[src/rtl/hilo_divider_pkg.sv]
// hilo_divider_pkg: shared constants for the Hi/Lo divide unit.
//   - Function codes (DIVU, MULTU, MFHI, MFLO). The ALU result mux uses these too.
//   - FSM state encoding.
//   - Default datapath width.
package hilo_divider_pkg;

  localparam int unsigned DefaultWidth = 32;

  localparam logic [5:0] FnMfhi  = 6'b010000;
  localparam logic [5:0] FnMflo  = 6'b010010;
  localparam logic [5:0] FnMultu = 6'b011001;
  localparam logic [5:0] FnDivu  = 6'b011011;

  // StDiv is also the shared run state when multiply support is compiled in.
  typedef enum logic [1:0] {
    StIdle = 2'd0,
    StDiv  = 2'd1,
    StDone = 2'd2
  } state_e;

endpackage

[src/rtl/hilo_divider_div_step.sv]
// hilo_divider_div_step: one combinational restoring-division iteration.
// Ports:
//   rem_i       current partial remainder
//   quot_i      current shift register (dividend bits not yet consumed / quotient bits)
//   divisor_i   divisor
//   rem_o       remainder after this iteration
//   quot_o      shift register after this iteration (new quotient bit in LSB)
module hilo_divider_div_step #(
  parameter int unsigned WIDTH = 32
) (
  input  logic [WIDTH-1:0] rem_i,
  input  logic [WIDTH-1:0] quot_i,
  input  logic [WIDTH-1:0] divisor_i,
  output logic [WIDTH-1:0] rem_o,
  output logic [WIDTH-1:0] quot_o
);

  logic [WIDTH:0]   shifted;
  logic [WIDTH+1:0] trial;
  logic             borrow;

  always_comb begin
    // WIDTH+1 bits hold the bit shifted out of rem; one extra bit exposes the borrow.
    shifted = {rem_i, quot_i[WIDTH-1]};
    trial   = {1'b0, shifted} - {2'b00, divisor_i};
    borrow  = trial[WIDTH+1];
    // Without a borrow the difference is below the divisor, so it fits in WIDTH bits.
    rem_o   = borrow ? shifted[WIDTH-1:0] : trial[WIDTH-1:0];
    quot_o  = {quot_i[WIDTH-2:0], ~borrow};
  end

endmodule

[src/rtl/hilo_divider.sv]
// hilo_divider: multi-cycle unsigned divide unit owning the Hi/Lo registers.
// DIVU starts a restoring division, one quotient bit per cycle. On completion
// Hi = remainder, Lo = quotient; both hold until the next completed operation.
// Optional macro HILO_MULTU_EN adds MULTU (shift-add multiply, same latency,
// Hi/Lo = upper/lower product halves).
// Ports:
//   clk     clock, rising edge
//   reset   synchronous active-high reset
//   dataA   dividend / multiplicand source (rs)
//   dataB   divisor / multiplier source (rt)
//   Signal  function code
//   HiOut   Hi register
//   LoOut   Lo register
//   busy    operation in flight
//   done    one-cycle pulse after Hi/Lo update
module hilo_divider
  import hilo_divider_pkg::*;
#(
  parameter int unsigned WIDTH = DefaultWidth,
  parameter int unsigned CNT_W = 6
) (
  input  logic             clk,
  input  logic             reset,
  input  logic [WIDTH-1:0] dataA,
  input  logic [WIDTH-1:0] dataB,
  input  logic [5:0]       Signal,
  output logic [WIDTH-1:0] HiOut,
  output logic [WIDTH-1:0] LoOut,
  output logic             busy,
  output logic             done
);

  state_e state_q, state_d;

  logic [WIDTH-1:0] rem_q, rem_d;
  logic [WIDTH-1:0] quot_q, quot_d;
  logic [WIDTH-1:0] divisor_q, divisor_d;
  logic [CNT_W-1:0] count_q, count_d;
  logic [WIDTH-1:0] hi_q, hi_d;
  logic [WIDTH-1:0] lo_q, lo_d;

  logic             start;
  logic             last_iter;
  logic [WIDTH-1:0] step_rem, step_quot;
  logic [WIDTH-1:0] div_rem, div_quot;

  hilo_divider_div_step #(
    .WIDTH (WIDTH)
  ) u_div_step (
    .rem_i     (rem_q),
    .quot_i    (quot_q),
    .divisor_i (divisor_q),
    .rem_o     (div_rem),
    .quot_o    (div_quot)
  );

`ifdef HILO_MULTU_EN
  logic           mul_q, mul_d;
  logic [WIDTH:0] mul_sum;

  assign start = (Signal == FnDivu) || (Signal == FnMultu);

  // Shift-add: rem holds the running upper half, quot shifts the multiplier out
  // of its LSB while product bits enter at its MSB.
  always_comb begin
    mul_sum = {1'b0, rem_q} + (quot_q[0] ? {1'b0, divisor_q} : '0);
    if (mul_q) begin
      step_rem  = mul_sum[WIDTH:1];
      step_quot = {mul_sum[0], quot_q[WIDTH-1:1]};
    end else begin
      step_rem  = div_rem;
      step_quot = div_quot;
    end
  end

  always_ff @(posedge clk) begin
    if (reset) begin
      mul_q <= 1'b0;
    end else begin
      mul_q <= mul_d;
    end
  end
`else
  assign start     = (Signal == FnDivu);
  assign step_rem  = div_rem;
  assign step_quot = div_quot;
`endif

  assign last_iter = (count_q == CNT_W'(WIDTH - 1));

  // State register.
  always_ff @(posedge clk) begin
    if (reset) begin
      state_q <= StIdle;
    end else begin
      state_q <= state_d;
    end
  end

  // Next-state logic. Requests outside StIdle are dropped, not queued.
  always_comb begin
    state_d = state_q;
    unique case (state_q)
      StIdle:  if (start) state_d = StDiv;
      StDiv:   if (last_iter) state_d = StDone;
      StDone:  state_d = StIdle;
      default: state_d = StIdle;
    endcase
  end

  // Outputs decoded from state.
  always_comb begin
    busy = (state_q == StDiv);
    done = (state_q == StDone);
  end

  // Datapath next-state. Hi/Lo change only on the final iteration, so an
  // abandoned operation never writes them.
  always_comb begin
    rem_d     = rem_q;
    quot_d    = quot_q;
    divisor_d = divisor_q;
    count_d   = count_q;
    hi_d      = hi_q;
    lo_d      = lo_q;
`ifdef HILO_MULTU_EN
    mul_d     = mul_q;
`endif
    if ((state_q == StIdle) && start) begin
      rem_d     = '0;
      quot_d    = dataA;
      divisor_d = dataB;
      count_d   = '0;
`ifdef HILO_MULTU_EN
      mul_d     = (Signal == FnMultu);
`endif
    end else if (state_q == StDiv) begin
      rem_d   = step_rem;
      quot_d  = step_quot;
      count_d = count_q + CNT_W'(1);
      if (last_iter) begin
        hi_d = step_rem;
        lo_d = step_quot;
      end
    end
  end

  always_ff @(posedge clk) begin
    if (reset) begin
      rem_q     <= '0;
      quot_q    <= '0;
      divisor_q <= '0;
      count_q   <= '0;
      hi_q      <= '0;
      lo_q      <= '0;
    end else begin
      rem_q     <= rem_d;
      quot_q    <= quot_d;
      divisor_q <= divisor_d;
      count_q   <= count_d;
      hi_q      <= hi_d;
      lo_q      <= lo_d;
    end
  end

  assign HiOut = hi_q;
  assign LoOut = lo_q;

endmodule

[config.mk]
export PLATFORM = asap7
export DESIGN_NAME = hilo_divider
export DESIGN_NICKNAME = d
export VERILOG_FILES = /design/src/rtl/hilo_divider_pkg.sv /design/src/rtl/hilo_divider_div_step.sv /design/src/rtl/hilo_divider.sv
export SDC_FILE = /design/constraint.sdc
export NUM_CORES = 1
export LEC_CHECK = 0
export ABC_AREA = 1
export BUFFER_PORTS_ARGS = -buffer_cell BUFx2_ASAP7_75t_R
export CAP_MARGIN = 10
export CORE_MARGIN = 0.5
export CORE_UTILIZATION = 55
export CORNER = TC
export CTS_BUF_LIST = BUFx4_ASAP7_75t_R BUFx8_ASAP7_75t_R
export CTS_CLUSTER_SIZE = 25
export DETAILED_ROUTE_END_ITERATION = 10
export PLACE_DENSITY = 0.79
export SYNTH_ARGS = -nofsm -noshare
export SYNTH_HDL_FRONTEND = slang
export SYNTH_SLANG_ARGS = --single-unit
[constraint.sdc]
# times in ps, capacitances in fF
create_clock -name clk -period 370 [get_ports clk]
set_input_delay 74 -clock clk [delete_from_list [all_inputs] [get_ports clk]]
set_output_delay 74 -clock clk [all_outputs]
set_load 1 [all_outputs]
==> results.md, run 1 <==
- Min-Delay Path Class: primary input to flop
- Final setup margin: 10.18 ps
- Startpoint Class: flop
- Dpl ws: 13.94 ps
- CTS tree: built
- Crit Path Category: flop to flop
- Port buffer count: 137
- Via density: 7.133
- Placed inst area: 163.9 um2
- Iter 0 DRT Violations: 193
- Placed instance count: 1,510
- Layout Cells excl Fill: 1,547
- CTS clk-pin slew, worst paths: 24 ps
- Hpwl dp: 2.196 mm
- Leak Pwr: 181.4 nW
- Worst skew pair latency: 83 ps
- Syn Area/Cell: 0.1191 um2
- Initial Utilization: 0.5547
- Die height: 17.54 um
- Hold_buf cts: 0
- I/O pin count: 138
- Largest net degree at the start of global routing: 68
- Wirelength per Cell: 1.986 um
- M2 wire length: 1.153 mm
- Share of post-route cells with drive strength above 1: 0.3481
- VDD IR max: 3.891 mV
- Sequential area share after synthesis: 0.3255
- Synthesized area: 150.5 um2
- CP Capture Type: flop
- Yosys reg bits: 168
- Core box area: 271.3 um2
- Area delta synth->final: 13.40%
- Final #Nets: 1,485
- Final Critical Period: 359.8 ps
- Drt drc: 0
- Worst EP required: 434 ps
- WL M4: 294 um
- Total track usage: 0.1225
- Run status: completed
- Crit Path Max Fanout: 9
- DRT antenna net count: 0
- Slew HR: 0.5827
- Asr flop ratio synth: 0
- Final Hold Vio Count: 0
- Max_cap viols: 0
- Vias in the first global route: 10,500
- M3 routed WL: 1.565 mm
- First-pass GRT wire length: 4.882 mm
- Critical Path AT: 424 ps
- Ys flop type: DFFHQNx1
- Row count: 61
- Hold_ws: 11.59 ps
- Max Root-Sink Buffers: 2
- Cts bufs inserted: 17
- Die W: 17.54 um
- WL final: 3.073 mm
- Library cells used by synthesis: 34
- Endpoints failing setup: 0
- Synth warn: 1
- Slew Limit Fails: 0
- Synth Net Count: 1,337
- H-tree Lvls: 4
- Clock Skew: 6.621 ps
- Power per cell area: 7887 mW/mm2
- Grt ovf: 0
- Layout Utilization: 0.6291
- Ant. Diodes: 0
- Final instance area: 170.6 um2
- First-pass iteration count of the detailed router: 4
- Clock sinks: 168
- Worst-Margin Slew: 133.5 ps
- Via Count: 11,030
- Placer Congestion: 0.6516
- Gate Count Post-Synth: 1,264
- Total Die Area: 307.7 um2
- Tcrit/Tclk final: 0.9725
- CTS Root Cell: BUFx4
- Max Freq: 2.779 GHz
placed cells by master, fill, tap and decap left out, types with 19 or more instances in the layout:
master    Yosys  routed
BUFx3         5      48
AO21x1      104     104
INVx1       205     200
OA21x2      127     127
BUFx2        58     137
BUFx8         0      19
NOR2x1      114     113
AND2x2       48      48
AO32x1       31      31
XOR2x2       37      37
NAND2x1      84      82
OAI21x1      67      67
AOI21x1     138     138
DFFHQNx1    168     167
XNOR2x2      26      26
cell usage after synthesis, drive strengths merged (4+ instances only):
library cell / n / area, um2
AND2: 48 / 4.199
AND3: 8 / 0.6998
AO21: 104 / 9.098
AO32: 31 / 3.616
AOI21: 138 / 16.10
BUF: 67 / 5.307
DFFHQN: 168 / 48.99
INV: 209 / 9.200
NAND2: 92 / 8.515
NAND3: 6 / 0.9623
NOR2: 115 / 10.12
OA21: 127 / 12.96
OA211: 4 / 0.4666
OAI21: 67 / 7.815
XNOR2: 28 / 4.520
XOR2: 37 / 5.934
final timing paths:
path	startpoint	to	slack [ps]	cells after the start
min	dataB[18]	divisor_q[18]$_SDFFE_PP0P_	12	2
min reg2reg	count_q[1]$_SDFFE_PP0P_	count_q[1]$_SDFFE_PP0P_	59	1
max reg2reg	rem_q[14]$_SDFFE_PP0P_	HiOut[3]$_SDFFE_PP0P_	10	13
max	rem_q[14]$_SDFFE_PP0P_	HiOut[3]$_SDFFE_PP0P_	10	13
critical path, stage by stage (launching register included):
cell      delay (ps)
DFFHQNx1          57
INVx1             21
NAND2x1           19
NAND2x1           24
NOR2x1            21
NAND2x1           29
NOR2x1            25
AOI21x1           24
OAI21x1           15
BUFx6f            25
BUFx10            28
NOR2x1            16
AOI21x1           16
AOI21x1           15
cell type report:
class	instances	area [um2]
fill	1438	100.6
multi-input combinational	820	87.16
sequential	168	49.00
timing repair buffer	196	15.92
inverter	209	9.273
tap	122	3.558
clock buffer	20	3.353
clock inverter	12	2.377
kinds of logic (layout without fill, tap and decap cells):
group	after synthesis	count (layout)	share of synthesized area
buf+inv	276	437	0.09641
compound gates	476	476	0.3377
xor+xnor	65	65	0.06947
fa+ha+maj	4	4	0.003972
flops	168	168	0.3255
simple gates	275	275	0.1669
repair_timing:
action / CTS / global route
setup buffers: 0 / 2
endpoints found under the setup margin: 0 / 62
gates resized for setup: 0 / 13
power by group:
group	internal, mW	leakage [nW]	total, mW	switching (mW)
registers	0.542	36.8	0.545	0.00344
logic	0.151	138	0.380	0.230
clock network	0.195	6.19	0.420	0.225
registers in the layout (all words and copies together), names as in the netlist:
signal     flops
HiOut         32
divisor_q     32
LoOut         32
rem_q         32
quot_q        32
count_q        6
state_q        2
layer usage:
layer	part of all wire	track usage
M2	0.38	0.2804
M3	0.51	0.2584
M4	0.096	0.02980
M5	0.019	0.02585
M6	0	0
M7	0	0
stage by stage:
stage               TNS (ps)  total power [mW]
finish                     0             1.346
global route          -2.202             1.380
CTS                        0             1.326
detailed placement         0            0.9231
global placement           0            0.9201
floorplan                  0            0.8833
No activity file was read; power rests on OpenSTA's default activity.
==> run 2: changes to the inputs <==
--- a/config.mk
+++ b/config.mk
@@ -8,13 +8,15 @@
 export ABC_AREA = 1
 export BUFFER_PORTS_ARGS = -buffer_cell BUFx2_ASAP7_75t_R
 export CAP_MARGIN = 10
+export CELL_PAD_IN_SITES_DETAIL_PLACEMENT = 0
+export CELL_PAD_IN_SITES_GLOBAL_PLACEMENT = 1
 export CORE_MARGIN = 0.5
-export CORE_UTILIZATION = 55
+export CORE_UTILIZATION = 47
 export CORNER = TC
 export CTS_BUF_LIST = BUFx4_ASAP7_75t_R BUFx8_ASAP7_75t_R
 export CTS_CLUSTER_SIZE = 25
 export DETAILED_ROUTE_END_ITERATION = 10
-export PLACE_DENSITY = 0.79
+export PLACE_DENSITY = 0.85
 export SYNTH_ARGS = -nofsm -noshare
 export SYNTH_HDL_FRONTEND = slang
 export SYNTH_SLANG_ARGS = --single-unit
==> results.md, run 2 (synthesized netlist as in run 1, its figures left out) <==
- Core box area: 317.6 um2 (was 271.3 um2)
- Cts bufs inserted: 17 (unchanged)
- CTS clk-pin slew, worst paths: 22 ps (was 24 ps)
- First-pass iteration count of the detailed router: 4 (unchanged)
- Clock sinks: 168 (unchanged)
- Run status: completed (unchanged)
- Most frequent cells in the layout: 200 x INVx1, 167 x DFFHQNx1, 138 x AOI21x1, 137 x BUFx2, 127 x OA21x2 (unchanged)
- Top Layer Used: M5 (unchanged)
- Via density: 7.046 (was 7.133)
- Worst-Margin Slew: 131.4 ps (was 133.5 ps)
- Port buffer count: 137 (unchanged)
- Critical Path AT: 426 ps (was 424 ps)
- Final #Nets: 1,482 (was 1,485)
- Critical-path top delay cell: DFFHQNx1 (unchanged)
- Commonest non-fill, non-tap cell in the layout: INVx1 (unchanged)
- I/O pin count: 138 (unchanged)
- Total Die Area: 356.9 um2 (was 307.7 um2)
- Ant. Diodes: 0 (unchanged)
- First-pass GRT wire length: 4.952 mm (was 4.882 mm)
- Hold_buf cts: 0 (unchanged)
- VDD IR max: 3.044 mV (was 3.891 mV)
- Area delta synth->final: 14.02% (was 13.40%)
- Worst-path cell chain: BUFx3, NAND2x1, NAND2x1, NOR2x1, NAND2x1, NOR2x1, AOI21x1, OAI21x1, BUFx12, NOR2x1, AOI21x1, AOI21x1 (was INVx1, NAND2x1, NAND2x1, NOR2x1, NAND2x1, NOR2x1, AOI21x1, OAI21x1, BUFx6f, BUFx10, NOR2x1, AOI21x1, AOI21x1)
- CTS Root Cell: BUFx4 (unchanged)
- Startpoint Class: flop (unchanged)
- Max Freq: 2.775 GHz (was 2.779 GHz)
- Max_cap viols: 0 (unchanged)
- H-tree Lvls: 4 (unchanged)
- Layout Cells excl Fill: 1,554 (was 1,547)
- Largest net degree at the start of global routing: 68 (unchanged)
- Worst skew pair latency: 85 ps (was 83 ps)
- RSZ-0062 raised after global routing: yes
- Share of post-route cells with drive strength above 1: 0.3495 (was 0.3481)
- Grt ovf: 0 (unchanged)
- WL M4: 282 um (was 294 um)
- Crit Path Max Fanout: 34 (was 9)
- Wirelength per Cell: 1.983 um (was 1.986 um)
- Placed instance count: 1,517 (was 1,510)
- M2 wire length: 1.206 mm (was 1.153 mm)
- Register area: 49.00 um2 (unchanged)
- Hpwl dp: 2.292 mm (was 2.196 mm)
- Power per cell area: 7763 mW/mm2 (was 7887 mW/mm2)
- Iter 0 DRT Violations: 120 (was 193)
- Slew HR: 0.5894 (was 0.5827)
- Final Critical Period: 360.3 ps (was 359.8 ps)
- Largest stage delay, worst path: 63 ps (was 57 ps)
- Multi-input logic area: 87.39 um2 (was 87.16 um2)
- Vias in the first global route: 10,500 (about the same)
- Max Root-Sink Buffers: 2 (unchanged)
- Total track usage: 0.1066 (was 0.1225)
- WP buf/inv: 2 (was 3)
- Placer Congestion: 0.5710 (was 0.6516)
- DRT antenna net count: 0 (unchanged)
- Slew Limit Fails: 0 (unchanged)
- Worst EP required: 436 ps (was 434 ps)
- Drt drc: 0 (unchanged)
- CTS tree: built (unchanged)
- Clock Skew: 6.873 ps (was 6.621 ps)
- Fillers: 1,737 (was 1,438)
- Crit Path Category: flop to flop (unchanged)
- Via Count: 10,950 (was 11,030)
- Die height: 18.89 um (was 17.54 um)
- Tcrit/Tclk final: 0.9738 (was 0.9725)
- Min-Delay Path Class: primary input to flop (unchanged)
- Endpoints failing setup: 0 (unchanged)
- Top delay family on crit path: simple AND/OR/NAND/NOR gates (unchanged)
- Layout Utilization: 0.5403 (was 0.6291)
- Die W: 18.89 um (was 17.54 um)
- WL final: 3.081 mm (was 3.073 mm)
- Leak Pwr: 181.2 nW (was 181.4 nW)
- Initial Utilization: 0.4739 (was 0.5547)
- Row count: 66 (was 61)
- M3 routed WL: 1.532 mm (was 1.565 mm)
- Final Hold Vio Count: 0 (unchanged)
- CP Capture Type: flop (unchanged)
- Overall power: 1.332 mW (was 1.346 mW)
[run 2: area by class of cell]
type / count / area share
Clock buffer: 17 / 0.01691
Timing Repair Buffer: 193 / 0.09033
Clock inverter: 15 / 0.02133
Multi-Input combinational cell: 820 / 0.5093
Inverter: 209 / 0.05405
Tap cell: 132 / 0.02243
Sequential cell: 168 / 0.2856
[run 2: worst paths after layout]
kind,depth (start not counted),start,slack [ps],endpoint
worst max-delay path,12,divisor_q[16]$_SDFFE_PP0P_,10,rem_q[3]$_SDFFE_PP0P_
worst min-delay path,2,dataB[30],11,divisor_q[30]$_SDFFE_PP0P_
worst max register to register,12,divisor_q[16]$_SDFFE_PP0P_,10,rem_q[3]$_SDFFE_PP0P_
worst min register to register,1,count_q[1]$_SDFFE_PP0P_,60,count_q[1]$_SDFFE_PP0P_
[run 2: routing by layer]
layer  up-vias  track usage
M7           -            0
M6           0            0
M5           0      0.02432
M4          88      0.03434
M3         566       0.2205
M2        5912       0.2382
M1        4383            -
[run 2: worst register-to-register path: cells and delay by family, from the launching register on]
family,cells,stage delay [ps]
and+or+nand+nor,6,143
AOI/OAI and AO/OA,4,74
buffers and inverters,2,63
DFF,1,63
[run 2: report_power, final]
part | switching (mW) | leakage, nW | total (mW) | internal [mW]
sequential | 0.00346 | 36.8 | 0.544 | 0.541
clock | 0.246 | 6.32 | 0.428 | 0.182
combinational | 0.223 | 138 | 0.359 | 0.136
[run 2: stage by stage]
stage / cell area (um2) / setup TNS, ps / setup slack, ps / hold WS [ps]
finish: 171.6 / 0 / 9.680 / 10.86
global route: 171.6 / -6.470 / -3.394 / 3.234
CTS: 170.5 / 0 / 4.122 / 5.940
detailed placement: 164.0 / 0 / 7.105 / 59.36
global placement: 164.0 / 0 / 14.31 / 59.10
floorplan: 150.5 / 0 / 27.30 / 57.23
[run 2: timing repair]
item / 4_1_cts / 5_1_grt
endpoints found under the setup margin: 0 / 64
hold endpoints to repair: 0 / 0
gates resized for setup: 0 / 15
setup buffers: 0 / 5
